### src/rtl/mips_pkg.sv
// Shared definitions for the single-cycle MIPS datapath: PC state encoding,
// instruction field positions and the datapath word width.
package mips_pkg;

   localparam int unsigned WORD_W     = 32;
   localparam int unsigned IMM_MSB    = 15;
   localparam int unsigned TARGET_MSB = 25;

   localparam logic [WORD_W-1:0] PC_INC = 32'd4;

   typedef enum logic [1:0] {
      PC_RUN    = 2'b00,
      PC_HALTED = 2'b01,
      PC_FAULT  = 2'b10
   } pc_state_t;

   // Word-aligned, sign-extended branch displacement from the 16-bit immediate.
   function automatic logic [WORD_W-1:0] branch_offset(input logic [WORD_W-1:0] instr);
      return {{(WORD_W-IMM_MSB-3){instr[IMM_MSB]}}, instr[IMM_MSB:0], 2'b00};
   endfunction

endpackage

### src/rtl/pc_unit_if.sv
// Control/status bundle between the decode stage and the PC stage.
interface pc_unit_if
   import mips_pkg::*;
#(
   parameter int CNT_W = 32
);

   logic              en;
   logic [WORD_W-1:0] instr;
   logic              zero;
   logic              branch_eq;
   logic              branch_ne;
   logic              jump;
   logic              jump_reg;
   logic [WORD_W-1:0] rs_data;
   logic              halt;

   logic [WORD_W-1:0] pc;
   logic [WORD_W-1:0] pc_plus4;
   logic              halted;
   logic              fault;
   logic [WORD_W-1:0] fault_addr;
   logic [CNT_W-1:0]  retired;

   modport master (
      output en, instr, zero, branch_eq, branch_ne, jump, jump_reg, rs_data, halt,
      input  pc, pc_plus4, halted, fault, fault_addr, retired
   );

   modport slave (
      input  en, instr, zero, branch_eq, branch_ne, jump, jump_reg, rs_data, halt,
      output pc, pc_plus4, halted, fault, fault_addr, retired
   );

endinterface

### src/rtl/pc_next_logic.sv
// Combinational next-PC selection: JR > J/JAL > taken branch > sequential.
module pc_next_logic
   import mips_pkg::*;
(
   input  logic [WORD_W-1:0] pc,
   input  logic [WORD_W-1:0] instr,
   input  logic              zero,
   input  logic              branch_eq,
   input  logic              branch_ne,
   input  logic              jump,
   input  logic              jump_reg,
   input  logic [WORD_W-1:0] rs_data,
   output logic [WORD_W-1:0] next_pc,
   output logic [WORD_W-1:0] pc_plus4
);

   logic              taken;
   logic [WORD_W-1:0] branch_target;
   logic [WORD_W-1:0] jump_target;
   logic              unused_opcode;

   assign unused_opcode = &{1'b0, instr[WORD_W-1:TARGET_MSB+1]};

   assign pc_plus4      = pc + PC_INC;
   assign taken         = (branch_eq & zero) | (branch_ne & ~zero);
   assign branch_target = pc_plus4 + branch_offset(instr);
   assign jump_target   = {pc_plus4[WORD_W-1:WORD_W-4], instr[TARGET_MSB:0], 2'b00};

   always_comb begin
      next_pc = pc_plus4;
      if (jump_reg)
         next_pc = rs_data;
      else if (jump)
         next_pc = jump_target;
      else if (taken)
         next_pc = branch_target;
   end

endmodule

### src/rtl/pc_unit.sv
// Program-counter stage: PC register, RUN/HALTED/FAULT machine, instruction
// memory bounds trap and retired-instruction counter.
module pc_unit
   import mips_pkg::*;
#(
   parameter logic [WORD_W-1:0] RESET_PC = 32'h0000_0000,
   parameter int                MEM_SIZE = 128,
   parameter int                CNT_W    = 32
) (
   input  logic      clock,
   input  logic      reset,
   pc_unit_if.slave  bus
);

   localparam logic [WORD_W-1:0] MEM_WORDS = WORD_W'(MEM_SIZE);

   pc_state_t         state_q, state_d;
   logic [WORD_W-1:0] pc_q, pc_d;
   logic [WORD_W-1:0] fault_addr_q, fault_addr_d;
   logic [CNT_W-1:0]  retired_q, retired_d;

   logic [WORD_W-1:0] next_pc;
   logic [WORD_W-1:0] pc_plus4;
   logic [WORD_W-1:0] next_word;
   logic              bad_target;

   pc_next_logic u_next (
      .pc        (pc_q),
      .instr     (bus.instr),
      .zero      (bus.zero),
      .branch_eq (bus.branch_eq),
      .branch_ne (bus.branch_ne),
      .jump      (bus.jump),
      .jump_reg  (bus.jump_reg),
      .rs_data   (bus.rs_data),
      .next_pc   (next_pc),
      .pc_plus4  (pc_plus4)
   );

   assign next_word  = {2'b00, next_pc[WORD_W-1:2]};
   assign bad_target = (next_pc[1:0] != 2'b00) || (next_word >= MEM_WORDS);

   always_comb begin
      state_d      = state_q;
      pc_d         = pc_q;
      fault_addr_d = fault_addr_q;
      retired_d    = retired_q;
      case (state_q)
         PC_RUN: begin
            // Halt wins over any redirect and skips the bounds check.
            if (bus.en) begin
               if (bus.halt) begin
                  state_d = PC_HALTED;
               end else if (bad_target) begin
                  fault_addr_d = next_pc;
                  state_d      = PC_FAULT;
               end else begin
                  pc_d      = next_pc;
                  retired_d = retired_q + CNT_W'(1);
               end
            end
         end
         PC_HALTED, PC_FAULT: ;
         default: ;
      endcase
   end

   always_ff @(posedge clock) begin
      if (reset) begin
         state_q      <= PC_RUN;
         pc_q         <= RESET_PC;
         fault_addr_q <= '0;
         retired_q    <= '0;
      end else begin
         state_q      <= state_d;
         pc_q         <= pc_d;
         fault_addr_q <= fault_addr_d;
         retired_q    <= retired_d;
      end
   end

   assign bus.pc         = pc_q;
   assign bus.pc_plus4   = pc_plus4;
   assign bus.halted     = (state_q == PC_HALTED);
   assign bus.fault      = (state_q == PC_FAULT);
   assign bus.fault_addr = fault_addr_q;
   assign bus.retired    = retired_q;

endmodule

### src/flat_wrapper.sv
// flat-port wrapper written by rule: the top's interface ports become plain ports
module pc_unit_flat import mips_pkg::*;
#(
   parameter logic [WORD_W-1:0] RESET_PC = 32'h0000_0000,
   parameter int                MEM_SIZE = 128,
   parameter int                CNT_W    = 32
)
  (clock, reset, bus_en, bus_instr, bus_zero, bus_branch_eq, bus_branch_ne, bus_jump, bus_jump_reg, bus_rs_data, bus_halt, bus_pc, bus_pc_plus4, bus_halted, bus_fault, bus_fault_addr, bus_retired);
  pc_unit_if #(.CNT_W(CNT_W)) bus_i ();
  input  logic clock;
  input  logic reset;
  input wire logic [$bits(bus_i.en)-1:0] bus_en;
  input wire logic [$bits(bus_i.instr)-1:0] bus_instr;
  input wire logic [$bits(bus_i.zero)-1:0] bus_zero;
  input wire logic [$bits(bus_i.branch_eq)-1:0] bus_branch_eq;
  input wire logic [$bits(bus_i.branch_ne)-1:0] bus_branch_ne;
  input wire logic [$bits(bus_i.jump)-1:0] bus_jump;
  input wire logic [$bits(bus_i.jump_reg)-1:0] bus_jump_reg;
  input wire logic [$bits(bus_i.rs_data)-1:0] bus_rs_data;
  input wire logic [$bits(bus_i.halt)-1:0] bus_halt;
  output wire logic [$bits(bus_i.pc)-1:0] bus_pc;
  output wire logic [$bits(bus_i.pc_plus4)-1:0] bus_pc_plus4;
  output wire logic [$bits(bus_i.halted)-1:0] bus_halted;
  output wire logic [$bits(bus_i.fault)-1:0] bus_fault;
  output wire logic [$bits(bus_i.fault_addr)-1:0] bus_fault_addr;
  output wire logic [$bits(bus_i.retired)-1:0] bus_retired;
  assign bus_i.en = bus_en;
  assign bus_i.instr = bus_instr;
  assign bus_i.zero = bus_zero;
  assign bus_i.branch_eq = bus_branch_eq;
  assign bus_i.branch_ne = bus_branch_ne;
  assign bus_i.jump = bus_jump;
  assign bus_i.jump_reg = bus_jump_reg;
  assign bus_i.rs_data = bus_rs_data;
  assign bus_i.halt = bus_halt;
  assign bus_pc = bus_i.pc;
  assign bus_pc_plus4 = bus_i.pc_plus4;
  assign bus_halted = bus_i.halted;
  assign bus_fault = bus_i.fault;
  assign bus_fault_addr = bus_i.fault_addr;
  assign bus_retired = bus_i.retired;
  pc_unit #(.RESET_PC(RESET_PC), .MEM_SIZE(MEM_SIZE), .CNT_W(CNT_W)) u_core (.clock(clock), .reset(reset), .bus(bus_i));
endmodule
### config.mk
export PLATFORM = asap7
export DESIGN_NAME = pc_unit_flat
export DESIGN_NICKNAME = d
export VERILOG_FILES = /design/src/rtl/mips_pkg.sv /design/src/rtl/pc_unit_if.sv /design/src/rtl/pc_next_logic.sv /design/src/rtl/pc_unit.sv /design/src/flat_wrapper.sv
export SDC_FILE = /design/constraint.sdc
export NUM_CORES = 1
export LEC_CHECK = 0
export BUFFER_PORTS_ARGS = -buffer_cell BUFx4_ASAP7_75t_R
export CELL_PAD_IN_SITES_DETAIL_PLACEMENT = 0
export CELL_PAD_IN_SITES_GLOBAL_PLACEMENT = 1
export CORE_MARGIN = 1
export CORE_UTILIZATION = 41
export CORNER = BC
export CTS_BUF_LIST = BUFx8_ASAP7_75t_R
export DETAILED_ROUTE_END_ITERATION = 8
export GPL_TIMING_DRIVEN = 1
export PLACE_DENSITY_LB_ADDON = 0.1
export REMOVE_ABC_BUFFERS = 1
export SYNTH_ARGS = -nofsm -noshare
export SYNTH_HDL_FRONTEND = slang
export SYNTH_SLANG_ARGS = --single-unit
### constraint.sdc
# times in ps, capacitances in fF
create_clock -name clock -period 470 [get_ports clock]
set_clock_uncertainty 20 [all_clocks]
set_input_delay 47 -clock clock [delete_from_list [all_inputs] [get_ports clock]]
set_output_delay 47 -clock clock [all_outputs]
set_load 0.5 [all_outputs]
; Word-level counts from Yosys, hierarchy flattened
; Index checks and enable logic that the tools add are counted.
[classes]
magnitude_cmp = 1
n_shift = 0
reduce_logical = 7
addsub = 3
bitwise_logic = 6
muxes = 5
div_mod_pow = 0
n_mul = 0
n_eq_ne = 2
[ops]
columns = operator, n
row1 = 32-bit two-way mux, 3
row2 = "32-bit by 1-bit adder with 32-bit output, second input constant", 1
row3 = "32-bit by 3-bit adder with 32-bit output, second input constant", 1
row4 = 32-bit adder, 1
row5 = "30-bit by 8-bit greater-or-equal comparator with 1-bit output, second input constant", 1
row6 = 4-bit AND reduction, 2
row7 = 2-bit two-way mux, 2
row8 = 2-bit nonzero test, 2
row9 = 1-bit NOT, 3
row10 = 3-bit AND reduction, 1
row11 = 1-bit AND, 2
row12 = "2-bit by 1-bit equality test with 1-bit output, second input constant", 1
row13 = "2-bit equality test, second input constant", 1
row14 = 2-bit logical NOT, 1
row15 = 1-bit logical OR, 1
row16 = 1-bit bitwise OR, 1
[totals]
romBits = 0
out_inout_bits = 130
mem_bits_rw = 0
latchBits = 0
reg_bits = 98
wordCells = 28
in_bits = 73
memories = 0

; Depth between registers and ports, before layout
; Gate-level depths: netlist of run 1.
[logic_depth]
word_depth = 10
ltp_mapped = 21
mapped_depth_nobuf = 16

; By module
; A second synthesis of run 1 with hierarchy kept.
[unflattened]
cells_unflattened = 1126
area_unflattened_um2 = 128.319
[modules_own_cells]
columns = module, n_inst, cells_per_inst, seq_area_each_um2, area_each_um2
row1 = pc_next_logic, 1, 628, 0.000, 64.925
row2 = pc_unit, 1, 498, 28.577, 63.394

; Least setup slack after synthesis of run 1
; No wires, ideal clock.
[synth_path]
path_type = flip-flop to flip-flop
startpoint = register u_core.pc_q[2] (netlist: u_core.bus.pc[2])
endpoint = register u_core.retired_q[24] (netlist: u_core.bus.retired[24])
t_required_ps = 435.0
stages_incl_launch_ff = 20
n_path_buf = 3
t_arrival_ps = 498.7
setup_slack_ps = -63.7
setup_ps = 15.0
synth_period_minus_slack_ps = 533.7
cell_sequence = DFFHQNx1 BUFx2 XOR2x2 INVx1 FAx1 OA211x2 AOI221x1 OR4x1 NAND3x1 AO211x2 AOI221x1 OA211x2 AO211x2 NOR2x1 AND5x1 AND5x1 BUFx6f BUFx3 AND5x1 AO21x2
[synth_between]
elab_chain_len = 9
[synth_lines]
columns = element, line
row1 = start: declaration, pc_unit.sv:18  ; logic [WORD_W-1:0] pc_q, pc_d;
row2 = start signal: assignment, pc_unit.sv:76  ; pc_q <= pc_d;
row3 = 32-bit by 3-bit adder with 32-bit output *, pc_next_logic.sv:24  ; assign pc_plus4 = pc + PC_INC;
row4 = named net bus_pc_plus4[3], flat_wrapper.sv:22  ; output wire logic [$bits(bus_i.pc_plus4)-1:0] bus_pc_plus4;
row5 = 32-bit adder, pc_next_logic.sv:26  ; assign branch_target = pc_plus4 + branch_offset(instr);
row6 = 32-bit two-way mux *, pc_next_logic.sv:35  ; else if (taken)
row7 = 32-bit two-way mux *, pc_next_logic.sv:33  ; else if (jump)
row8 = 32-bit two-way mux *, pc_next_logic.sv:31  ; if (jump_reg)
row9 = 30-bit by 8-bit greater-or-equal comparator with 1-bit output *, pc_unit.sv:41  ; assign bad_target = (next_pc[1:0] != 2'b00) || (next_word >= MEM_WORDS);
row10 = 1-bit logical OR *, pc_unit.sv:41
row11 = 1-bit NOT (no source line) *, n/a
row12 = 4-bit AND reduction (no source line) *, n/a
row13 = end signal: assignment, pc_unit.sv:78  ; retired_q <= retired_d;
row14 = end: declaration, pc_unit.sv:20  ; logic [CNT_W-1:0] retired_q, retired_d;
; The timed path passes the listed nets; every way through them passes the cells marked *.
; A chain may end at the register's enable or synchronous reset.

; Worst setup path in the final report of run 1
[layout_path]
startpoint = register u_core.pc_q[3] (netlist: u_core.bus.pc[3])
endpoint = register u_core.retired_q[17] (netlist: u_core.bus.retired[17])
[layout_between]
elab_chain_len = 9
[layout_lines]
columns = element, line
row1 = 32-bit by 3-bit adder with 32-bit output *, pc_next_logic.sv:24
row2 = 32-bit adder, pc_next_logic.sv:26
row3 = 32-bit two-way mux, pc_next_logic.sv:35
row4 = 32-bit two-way mux *, pc_next_logic.sv:33
row5 = 32-bit two-way mux *, pc_next_logic.sv:31
row6 = 30-bit by 8-bit greater-or-equal comparator with 1-bit output *, pc_unit.sv:41
row7 = 1-bit logical OR *, pc_unit.sv:41
row8 = 1-bit NOT (no source line) *, n/a
row9 = 4-bit AND reduction (no source line) *, n/a
; Mark *: on every way between the ends. The rest lies on a longest branch, timed or not.

==> results of run 1 <==
## kinds of logic after synthesis
logic type,count (synthesis),share of synthesized area (%)
buf+inv,264,10.2
xor+xnor,44,4.73
simple gates,608,38.6
fa+ha+maj,5,0.487
flops,98,19.1
compound gates,331,26.8
## where the power goes
group,switching [W],internal [W],total [W]
registers,0.00000631,0.000325,0.000331
clock network,0.000123,0.000102,0.000225
logic,0.000114,0.000119,0.000232
total,0.000243,0.000545,0.000788
## state kept, by name, summed over array words and instances (netlist names)
name,flops
u_core.bus.fault_addr,32
u_core.bus.pc,32
u_core.bus.retired,32
u_core.state_q,2
## cell usage in the layout, fill, tap and decap left out, types with 16 or more instances in the layout
cell type             count
OA211x2_ASAP7_75t_R      28
NOR2x2_ASAP7_75t_R       19
BUFx6f_ASAP7_75t_R       31
OR3x1_ASAP7_75t_R        61
AND3x1_ASAP7_75t_R       87
DFFHQNx1_ASAP7_75t_R     98
AND4x1_ASAP7_75t_R       42
AND5x1_ASAP7_75t_R       29
NOR2x1_ASAP7_75t_R      118
NAND2x1_ASAP7_75t_R      71
AO21x1_ASAP7_75t_R       98
OR4x1_ASAP7_75t_R        37
AOI21x1_ASAP7_75t_R      16
XNOR2x2_ASAP7_75t_R      38
OA21x2_ASAP7_75t_R       44
OR2x2_ASAP7_75t_R        35
OR5x1_ASAP7_75t_R        16
AO221x1_ASAP7_75t_R      35
AND2x2_ASAP7_75t_R       54
INVx1_ASAP7_75t_R       152
OAI21x1_ASAP7_75t_R      27
BUFx4_ASAP7_75t_R       196
BUFx3_ASAP7_75t_R       211
## layer usage
metal | global-route usage [%] | vias to the layer above
M6 | 0 | 0
M2 | 28.1 | 7640
M7 | 0 | -
M3 | 23.6 | 802
M4 | 2.99 | 125
M1 | - | 5505
M5 | 2.19 | 2
## critical path: stages, from the launching register on
cell	delay [ps]
DFFHQNx1_ASAP7_75t_R	43
OR5x1_ASAP7_75t_R	38
BUFx6f_ASAP7_75t_R	17
OR3x2_ASAP7_75t_R	37
BUFx6f_ASAP7_75t_R	19
OR4x1_ASAP7_75t_R	30
AND2x2_ASAP7_75t_R	19
BUFx6f_ASAP7_75t_R	14
AOI21x1_ASAP7_75t_R	8
AO221x1_ASAP7_75t_R	21
OR4x1_ASAP7_75t_R	14
OA211x2_ASAP7_75t_R	22
BUFx3_ASAP7_75t_R	14
NAND2x1_ASAP7_75t_R	5
OR5x1_ASAP7_75t_R	34
OR5x1_ASAP7_75t_R	34
OR5x1_ASAP7_75t_R	36
BUFx6f_ASAP7_75t_R	18
OR5x1_ASAP7_75t_R	35
AOI211x1_ASAP7_75t_R	11
## per-stage QoR
| stage | setup TNS (ps) | utilization (%) |
|---|---|---|
| detailed placement | -3018 | 51.7 |
| CTS | -2555 | 53.4 |
| floorplan | -23431 | - |
| finish | -3079 | 54.1 |
| global route | -3939 | 54.1 |
| global placement | -2741 | 51.7 |
## timing repair
item                                    CTS  global route
setup buffers                            12            11
pin swaps                                10            31
gates cloned                             10             1
gates resized for setup                  41            37
endpoints found under the setup margin   97            97
## area by class of cell
type / count / area (um2)
repair buffers: 448 / 45.0
well taps: 140 / 4.08
clock inverters: 4 / 0.539
multi-input cells: 988 / 108
clock buffers: 10 / 1.75
inverters: 158 / 7.00
fillers: 2047 / 165
flip-flops and latches: 98 / 28.6
## worst max-delay path by stage
stage                           startpoint                     end  slack [ps]  cells past startpoint
after floorplan           u_core.bus.pc[2]        u_core.bus.pc[0]        -286                     15
after global placement    u_core.bus.pc[2]  u_core.bus.retired[24]         -37                     17
after detailed placement  u_core.bus.pc[2]  u_core.bus.retired[24]         -41                     17
after CTS                 u_core.bus.pc[2]  u_core.bus.retired[17]         -34                     16
after global routing      u_core.bus.pc[3]  u_core.bus.retired[26]         -48                     19
final                     u_core.bus.pc[3]  u_core.bus.retired[17]         -40                     19
==> summary.md, run 1 <==
| Metric | Value |
|---|---|
| Total power of the final layout | `just under 0.0008 W` |
| Vertical die dimension | `roughly 21 um` |
| Antenna Cells | `0` |
| Global-route wire length before repair | `6.74 mm` |
| Power Dens Cells | `between 4000 and 5000 nW/um2` |
| Static Leakage | `146 nW` |
| Post-layout nets | `1,777` |
| TritonCTS clock tree | `built` |
| Synthesis warning total | `1` |
| Sequential fraction of the synthesis area | `19.1%` |
| Proportion of netlist area held by the largest area contributor | `19.1%` |
| Number of I/O port buffers | `between 150 and 200` |
| Wire length on M3 | `approximately 2.2 mm` |
| Routed via count | `14,074` |
| Count of non-filler cells in the finished layout | `1,846` |
| Relative max-transition margin | `around 40%` |
| Area delta synth->final | `30.2%` |
| Total core area | `360 um2` |
| Synth area leaders | `DFFHQNx1_ASAP7_75t_R, NOR2x1_ASAP7_75t_R, AO21x1_ASAP7_75t_R` |
| Site row count | `70` |
| Vias per inst | `7.62` |
| Result of the run | `complete, but fails checks` |
| Count of mapped cells out of synthesis | `1,350` |
| Arrival time at the worst endpoint | `521 ps` |
| Kind of end point of the critical path | `register` |
| Post-synthesis cell area | `150 um2` |
| Post-Route Hold Slack | `3.49 ps` |
| M4 routed WL | `between 300 and 400 um` |
| FF-to-FF End | `u_core.bus.retired[17]` |
| Fmax | `1960 MHz` |
| Leading register cell type out of synthesis | `DFFHQNx1_ASAP7_75t_R` |
| Cts bufs inserted | `9` |
| Hold Path End | `u_core.bus.retired[12]` |
| Routed length on M2 | `1.82 mm` |
| Setup repair after global routing missed its margin | `true` |
| Crit path required time | `481 ps` |
| Violated checks | `setup timing` |
| I/O pins | `~200` |
| Congestion Overflow GR | `0` |
| CP Launch Type | `register` |
| Non-Filler Cell Area, Final | `195 um2` |
| Flop and latch count out of synthesis | `98` |
| Antenna viol nets, final | `0` |
| Least-Margin Pin Slew | `193 ps` |
| Detailed-route wire length | `between 4 and 5 mm` |
| Routed length per placed instance | `2.41 um` |
| Critical Path Fanout Max | `15` |
| Register-to-Register Path Depth | `19` |
| Number of cells on the worst hold path | `2` |
| Starting density of the core | `41.5%` |
| Fin crit period | `approximately 500 ps` |
| Asr flop ratio synth | `0%` |
| Aggregate global-route resource usage | `11.7%` |
| Smallest setup slack after layout | `-39.9 ps` |
| Type of the setup path with the least slack | `register to register` |
| Fin. max-slew vios | `0` |
| Maximum clock path buffer count | `2` |
| Max-capacitance violation count | `0` |
| Root cell of the clock tree | `BUFx8_ASAP7_75t_R` |
| Worst IR Drop VDD | `2250 uV` |
| RD Place Congestion | `0.593` |
| Number of distinct library cells after synthesis | `47` |
| Average size of a mapped cell | `0.111 um2` |
| Placed Instance Area | `approximately 190 um2` |
| Post-cts hold buffer count | `0` |
| Class of the most critical hold timing path | `input port to register` |
| Clock edge transition at the registers on the reported setup and hold paths | `15 ps` |
| Number of placed instances with taps included | `1,802` |
| Remaining design rule violation count | `0` |
| Hold Fails Final Rpt | `0` |
| Clock sink count | `between 90 and 100` |
| Number of global-route vias before repair | `12,571` |
| Share of cells above drive strength 1 | `roughly 44%` |
| Reg2Reg Launch Point | `u_core.bus.pc[3]` |
| DRT Pass-1 Iters | `4` |
| Starting DRT DRC Count | `304` |
| Floorplan die width | `21.1 um` |
| Crit share post-route | `108%` |
| Worst reg-to-reg setup slack | `-40 ps` |
| Post-DP HPWL | `roughly 3.4 mm` |
| Final Setup Violations | `97` |
| CTS H-tree lvls | `3` |
| Placement-stage worst setup slack | `-41.5 ps` |
| Cell type contributing the most total cell area after synthesis | `DFFHQNx1_ASAP7_75t_R` |
| Top cells by count, synth | `INVx1_ASAP7_75t_R, NOR2x1_ASAP7_75t_R, AO21x1_ASAP7_75t_R` |
| Die ar. | `445 um2` |
| Most used standard cell by instance count after synthesis | `INVx1_ASAP7_75t_R` |
| Clock insertion delay at the later pin of the skew report | `46 ps` |
| Source of the worst hold timing path | `reset` |
| Maximum number of pins on one net before global-route repair | `50` |
Power figures use the tool's default switching activity.
==> run 2, diff against run 1 <==
ABC_AREA = 1   (was not set)
==> run 2 against run 1 <==
The run still ends with setup timing unresolved. Power increased by 3.5%. Clock power increased by 4%. Sequential share of layout area decreased by 1.2 points. Largest power group unchanged.
==> summary.md, run 2 <==
| Metric | Value |
|---|---|
| Crit path required time | `482 ps (about the same)` |
| Post-layout nets | `1,951 (+9.8%)` |
| Maximum number of pins on one net before global-route repair | `44 (-12%)` |
| Critical path startpoint | `u_core.bus.pc[5]` |
| Leading cell types in the layout, fill and taps excluded | `INVx1_ASAP7_75t_R, NOR2x1_ASAP7_75t_R, BUFx4_ASAP7_75t_R` |
| Fin. max-slew vios | `0 (unchanged)` |
| Violated checks | `setup timing` |
| TritonCTS clock tree | `built` |
| Post-synthesis cell area | `170 um2 (+14%)` |
| Detailed-route wire length | `4.59 mm (+3.0%)` |
| Critical Path Fanout Max | `20 (+5)` |
| Antenna Cells | `0 (unchanged)` |
| Worst IR Drop VDD | `1700 uV (-25%)` |
| Flop and latch count out of synthesis | `98 (unchanged)` |
| Root cell of the clock tree | `BUFx8_ASAP7_75t_R` |
| Fin crit period | `472 ps (-37.8 ps)` |
| Vias per inst | `6.74 (-12%)` |
| Count of mapped cells out of synthesis | `1,541 (+14%)` |
| Share of cells above drive strength 1 | `31.1% (-13 points)` |
| Reg2Reg Launch Point | `u_core.bus.pc[5]` |
| Average size of a mapped cell | `0.111 um2 (-0.28%)` |
| Remaining design rule violation count | `0 (unchanged)` |
| Antenna viol nets, final | `0 (unchanged)` |
| Asr flop ratio synth | `0% (unchanged)` |
| Non-Filler Cell Area, Final | `213 um2 (+9.3%)` |
| Post-DP HPWL | `3.79 mm (+10%)` |
| Placed Instance Area | `204 um2 (+9.4%)` |
| Arrival time at the worst endpoint | `484 ps (-37 ps)` |
| Cell type contributing the most total cell area after synthesis | `DFFHQNx1_ASAP7_75t_R` |
| Kind of end point of the critical path | `register` |
| Number of inserted filler cells in the final layout | `2,423 (+18%)` |
| Number of global-route vias before repair | `12,798 (+1.8%)` |
| Total power of the final layout | `0.000816 W (+3.5%)` |
| Number of distinct library cells after synthesis | `38 (-19%)` |
| Routed via count | `13,689 (-2.7%)` |
| RD Place Congestion | `0.601 (+1.4%)` |
| Power Dens Cells | `3830 nW/um2 (-5.3%)` |
| Class of the most critical hold timing path | `input port to register` |
| Hold Fails Final Rpt | `0 (unchanged)` |
| Site row count | `75 (+7.1%)` |
| Top cells by count, synth | `INVx1_ASAP7_75t_R, NOR2x1_ASAP7_75t_R, OAI21x1_ASAP7_75t_R` |
| Relative max-transition margin | `57.3% (+18 points)` |
| Congestion Overflow GR | `0 (unchanged)` |
| DRT Pass-1 Iters | `4 (unchanged)` |
| Proportion of netlist area held by the largest area contributor | `16.8% (-2.3 points)` |
| Most used standard cell by instance count after synthesis | `INVx1_ASAP7_75t_R` |
| Max-capacitance violation count | `0 (unchanged)` |
| Type of the setup path with the least slack | `register to register` |
| Smallest setup slack after layout | `-2.09 ps (+37.8 ps)` |
| Floorplan die width | `22.4 um (+6.1%)` |
| Synth area leaders | `DFFHQNx1_ASAP7_75t_R, OAI21x1_ASAP7_75t_R, NOR2x1_ASAP7_75t_R` |
| Total core area | `411 um2 (+14%)` |
| Clock insertion delay at the later pin of the skew report | `45 ps (about the same)` |
| Setup repair after global routing missed its margin | `true` |
| Synthesis warning total | `1 (unchanged)` |
| Leading register cell type out of synthesis | `DFFHQNx1_ASAP7_75t_R` |
| Commonest non-fill, non-tap cell in the layout | `INVx1_ASAP7_75t_R` |
| Vertical die dimension | `22.4 um (+6.1%)` |
| Clock edge transition at the registers on the reported setup and hold paths | `16 ps (about the same)` |
| Sequential fraction of the synthesis area | `16.8% (-2.3 points)` |
| Global-route wire length before repair | `6.95 mm (+3.1%)` |
| Result of the run | `complete, but fails checks` |
| Final Setup Violations | `6 (-94%)` |
| Area delta synth->final | `25.1%` |
| CP Launch Type | `register` |
| Die ar. | `501 um2 (+12%)` |
| Static Leakage | `147 nW (+0.95%)` |
| CTS H-tree lvls | `3 (unchanged)` |
| Clock sink count | `98 (unchanged)` |
| Aggregate global-route resource usage | `11.1% (-0.61 points)` |
| I/O pins | `203 (unchanged)` |
| Number of I/O port buffers | `196 (unchanged)` |
| Fmax | `2120 MHz (+8.0%)` |
| Worst reg-to-reg setup slack | `-2 ps (+38 ps)` |
| Starting DRT DRC Count | `164 (-46%)` |
| Cts bufs inserted | `9 (unchanged)` |
| Post-cts hold buffer count | `0 (unchanged)` |
| Routed length per placed instance | `2.26 um (-6.4%)` |
| Least-Margin Pin Slew | `137 ps (-56.8 ps)` |
| Maximum clock path buffer count | `2 (unchanged)` |
| Starting density of the core | `41.4% (-0.11 points)` |
| Source of the worst hold timing path | `reset` |
| Crit share post-route | `100% (-8.0 points)` |
[run 2: cell types whose count changed after synthesis, sizes merged, moves of 78 or more]
cell	before	now
OAI21	27	187
AOI21	16	162
NAND2	72	188
INV	158	273
NOR2	137	230
NAND3	8	86
[run 2: area by class of cell]
| type | instances | area, um2 | share of cell area (%) |
|---|---|---|---|
| clock inverter | 5 | 0.350 | 0.164 |
| timing repair buffer | 402 | 40.4 | 18.9 |
| tap | 150 | 4.37 | 2.05 |
| multi-input combinational | 1093 | 125 | 58.8 |
| sequential | 98 | 28.6 | 13.4 |
| inverter | 273 | 12.1 | 5.69 |
| clock buffer | 11 | 1.92 | 0.903 |
[run 2: logic make-up (layout without fill, tap and decap cells)]
family,after synthesis,after routing,synth area share [%]
AOI/OAI and AO/OA,450,450,31.4
xor gates and xnor gates,59,59,5.56
adders and majority gates,3,3,0.274
buffers and inverters,350,691,10.7
DFF,98,98,16.8
and+or+nand+nor,581,581,35.3
[run 2: stage by stage]
stage	setup TNS, ps	worst slack, ps	instances	hold WS, ps	utilization (%)
2_1_floorplan	-20709	-361	1464	13.1	-
3_3_place_gp	-90.1	-4.66	1974	14.0	49.6
3_5_place_dp	-164	-6.10	1974	14.4	49.6
4_1_cts	-9.70	-1.66	1996	10.4	50.6
5_1_grt	-1275	-18.8	2032	11.3	51.8
6_report	-3.24	-2.09	2032	12.0	51.8
[run 2: path summary, 6_finish.rpt]
path | end | depth (start not counted)
hold / removal | u_core.bus.fault_addr[30] | 2
hold reg to reg | u_core.bus.pc[1] | 1
setup reg to reg | u_core.bus.fault_addr[2] | 25
setup / recovery | u_core.bus.fault_addr[2] | 25
[run 2: per-layer routing]
layer | vias up | global-route usage [%] | routed length [um]
M1 | 5594 | - | -
M2 | 7417 | 26.2 | 1910
M3 | 551 | 22.4 | 2230
M4 | 125 | 2.52 | 303
M5 | 2 | 2.86 | 137
M6 | 0 | 0 | 0
M7 | - | 0 | 0
[run 2: worst max-delay path: stages, from the launching register on]
cell and delay (ps):
DFFHQNx1_ASAP7_75t_R 42, NOR2x1_ASAP7_75t_R 18, NAND2x2_ASAP7_75t_R 22, BUFx3_ASAP7_75t_R 19
NAND2x1_ASAP7_75t_R 10, NAND2x1_ASAP7_75t_R 17, NOR2x1_ASAP7_75t_R 17, NOR2x1_ASAP7_75t_R 14
INVx1_ASAP7_75t_R 12, NOR2x1_ASAP7_75t_R 14, AOI21x1_ASAP7_75t_R 16, OAI21x1_ASAP7_75t_R 23
XOR2x2_ASAP7_75t_R 26, NAND2x1_ASAP7_75t_R 9, AOI21x1_ASAP7_75t_R 14, NAND2x1_ASAP7_75t_R 14
NOR2x1_ASAP7_75t_R 11, INVx1_ASAP7_75t_R 9, NOR2x1_ASAP7_75t_R 12, NAND3x1_ASAP7_75t_R 13
NOR3x1_ASAP7_75t_R 15, BUFx3_ASAP7_75t_R 16, AOI21x1_ASAP7_75t_R 14, BUFx10_ASAP7_75t_R 27
NAND2x1_ASAP7_75t_R 10, AOI21x1_ASAP7_75t_R 10
[run 2: repair_timing]
item | 4_1_cts | 5_1_grt
endpoints found under the hold margin | 0 | 0
setup endpoints to repair | 63 | 97
setup buffers | 5 | 35
pin swaps | 7 | 25
resized for setup | 12 | 44
cloned | 1 | 3
[run 2: where the power goes]
| part | total (W) | leakage [nW] | internal (W) | switching, W |
|---|---|---|---|---|
| Sequential | 0.000327 | 16.1 | 0.000325 | 0.00000236 |
| Combinational | 0.000256 | 129 | 0.000106 | 0.000150 |
| Clock | 0.000233 | 1.90 | 0.000111 | 0.000122 |
| Total | 0.000816 | 147 | 0.000541 | 0.000274 |
==> run 3, diff against run 2 <==
ABC_AREA = not set   (was 1)
TNS_END_PERCENT = 10   (was not set)
==> run 3 against run 2 <==
The flow still finishes with violations (setup timing). Largest power group unchanged. Power shrank 4.6%. Core utilization grew 1.5 points. Sequential power grew 1%. Cell count shrank 9.6%. Register-to-register slack lost 36 ps. Non-clock buffer count grew 35. First-iteration DRC count grew 68%. Wire length shrank 3.7%. Maximum frequency shrank 7.0%. Setup slack lost 36 ps.
==> summary.md, run 3 (synthesized netlist as in run 1, its figures left out) <==
| Metric | Value |
|---|---|
| DRT Pass-1 Iters | `6 (+2)` |
| Root cell of the clock tree | `BUFx8_ASAP7_75t_R` |
| Total power of the final layout | `0.000779 W (-4.6%)` |
| Share of cells above drive strength 1 | `42.3% (+11 points)` |
| Slowest CP cell | `DFFHQNx1_ASAP7_75t_R` |
| Clock sink count | `98 (unchanged)` |
| Fmax | `1970 MHz (-7.0%)` |
| Least-Margin Pin Slew | `192 ps (+55.4 ps)` |
| Hold Path End | `u_core.bus.retired[12]` |
| Setup repair after global routing missed its margin | `true` |
| Register-to-Register Path Depth | `16 (-36%)` |
| Leading cell types in the layout, fill and taps excluded | `BUFx3_ASAP7_75t_R, BUFx4_ASAP7_75t_R, INVx1_ASAP7_75t_R` |
| Routed via count | `14,023 (+2.4%)` |
| Fin. max-slew vios | `0 (unchanged)` |
| Post-cts hold buffer count | `0 (unchanged)` |
| Detailed-route wire length | `4.42 mm (-3.7%)` |
| Crit share post-route | `108% (+7.6 points)` |
| Site row count | `70 (-6.7%)` |
| TritonCTS clock tree | `built` |
| Clock insertion delay at the later pin of the skew report | `46 ps (about the same)` |
| CP peak stage delay | `43 ps (about the same)` |
| Post-layout nets | `1,767 (-9.4%)` |
| Number of cells on the worst hold path | `2 (unchanged)` |
| Remaining design rule violation count | `0 (unchanged)` |
| Antenna Cells | `0 (unchanged)` |
| Area taken by flip-flops and latches | `28.6 um2 (about the same)` |
| Vertical die dimension | `21.1 um (-5.7%)` |
| Hold Fails Final Rpt | `0 (unchanged)` |
| Cts bufs inserted | `9 (unchanged)` |
| Worst IR Drop VDD | `2330 uV (+37%)` |
| Post-DP HPWL | `3.44 mm (-9.3%)` |
| Aggregate global-route resource usage | `11.5% (+0.36 points)` |
| Total core area | `360 um2 (-12%)` |
| Result of the run | `complete, but fails checks` |
| Maximum number of pins on one net before global-route repair | `50 (+14%)` |
| Clock edge transition at the registers on the reported setup and hold paths | `15 ps (about the same)` |
| Kind of end point of the critical path | `register` |
| Number of I/O port buffers | `196 (unchanged)` |
| Area delta synth->final | `28.3%` |
| Commonest non-fill, non-tap cell in the layout | `BUFx3_ASAP7_75t_R` |
| Relative max-transition margin | `40.0% (-17 points)` |
| Worst reg-to-reg setup slack | `-38 ps (-36 ps)` |
| Critical Path Fanout Max | `17 (-15%)` |
| CTS H-tree lvls | `3 (unchanged)` |
| Static Leakage | `143 nW (-2.8%)` |
| Reg2Reg Launch Point | `u_core.bus.pc[3]` |
| Number of placed instances with taps included | `1,802 (-8.7%)` |
| I/O pins | `203 (unchanged)` |
| Die ar. | `445 um2 (-11%)` |
| Antenna viol nets, final | `0 (unchanged)` |
| Number of global-route vias before repair | `12,471 (-2.6%)` |
| Global-route wire length before repair | `6.63 mm (-4.6%)` |
| RD Place Congestion | `0.593 (-1.4%)` |
| Crit path required time | `481 ps (about the same)` |
| M4 routed WL | `370 um (+22%)` |
| Number of inserted filler cells in the final layout | `2,035 (-16%)` |
| Final Setup Violations | `97 (+91)` |
| Violated checks | `setup timing` |
| Starting density of the core | `41.5% (+0.11 points)` |
| Smallest setup slack after layout | `-37.7 ps (-35.6 ps)` |
| Floorplan die width | `21.1 um (-5.7%)` |
| Multi-input gate area | `107 um2 (-15%)` |
| Congestion Overflow GR | `0 (unchanged)` |
| Wire length on M3 | `2.11 mm (-5.6%)` |
| Arrival time at the worst endpoint | `519 ps (+34 ps)` |
| Vias per inst | `7.64 (+13%)` |
| Source of the worst hold timing path | `reset` |
| Routed length on M2 | `1.83 mm (-4.2%)` |
| Starting DRT DRC Count | `275 (+68%)` |
| Type of the setup path with the least slack | `register to register` |
| Class of the most critical hold timing path | `input port to register` |
| Maximum clock path buffer count | `2 (unchanged)` |
| Max-capacitance violation count | `0 (unchanged)` |
| FF-to-FF End | `u_core.bus.retired[17]` |
| Count of non-filler cells in the finished layout | `1,836 (-9.6%)` |
| Power Dens Cells | `4060 nW/um2 (+5.9%)` |
| Critical path cell sequence | `OR5x1 > BUFx6f > OR3x2 > OA22x2 > OA211x2 > OA211x2 > OA211x2 > OR3x2 > AND3x2 > OA211x2 > OR3x1 > OR5x1 > OR5x1 > BUFx6f > OR5x1 > AOI211x1` |
| CP Launch Type | `register` |
| Fin crit period | `508 ps (+35.6 ps)` |
| Routed length per placed instance | `2.41 um (+6.6%)` |
-- run 3: worst max-delay path: cells and delay by family, from the launching register on --
| kind | cells | cell delay [ps] |
|---|---|---|
| compound gates | 6 | 143 |
| flops | 1 | 43 |
| buf+inv | 2 | 35 |
| simple gates | 8 | 244 |
-- run 3: how the worst max path moves through the flow --
stage | startpoint | end | slack, ps | depth (start not counted)
2_1_floorplan | u_core.bus.pc[2] | u_core.bus.pc[0] | -286 | 15
3_3_place_gp | u_core.bus.pc[2] | u_core.bus.retired[24] | -37 | 17
4_1_cts | u_core.bus.pc[2] | u_core.bus.retired[17] | -34 | 16
6_report | u_core.bus.pc[3] | u_core.bus.retired[17] | -38 | 16
3_5_place_dp | u_core.bus.pc[2] | u_core.bus.retired[24] | -41 | 17
5_1_grt | u_core.bus.pc[3] | u_core.bus.retired[30] | -46 | 19
-- run 3: through the flow --
step	setup TNS, ps	area [um2]	hold WS, ps	utilization (%)	setup WS (ps)
3_5_place_dp	-3018	186	16.7	51.7	-41.5
2_1_floorplan	-23431	141	16.1	-	-286
3_3_place_gp	-2741	186	17.0	51.7	-37.0
5_1_grt	-3585	192	2.57	53.3	-46.1
6_report	-2644	192	4.26	53.3	-37.7
4_1_cts	-2058	190	2.45	52.7	-34.4
-- run 3: power breakdown --
group | internal, W | switching (W)
Combinational | 0.000113 | 0.000111
Clock | 0.000102 | 0.000122
Sequential | 0.000325 | 0.00000630
-- run 3: timing repair --
item / in CTS / in global routing
cloned: 2 / 4
setup buffers: 6 / 8
pin swaps: 23 / 19
endpoints found under the setup margin: 97 / 97
resized for setup: 11 / 21
-- run 3: layer usage --
metal  global-route usage [%]  part of all wire (%)
M7                          0                     0
M6                          0                     0
M5                       2.15                   2.4
M4                       2.85                   8.4
M3                       22.8                    48
M2                       27.9                    41
-- run 3: cell type report --
cell class | count | area share (%)
multi-input cells | 989 | 55.6
flip-flops and latches | 98 | 14.9
well taps | 140 | 2.13
inverters | 158 | 3.65
repair buffers | 437 | 22.5
clock inverters | 4 | 0.281
clock buffers | 10 | 0.911
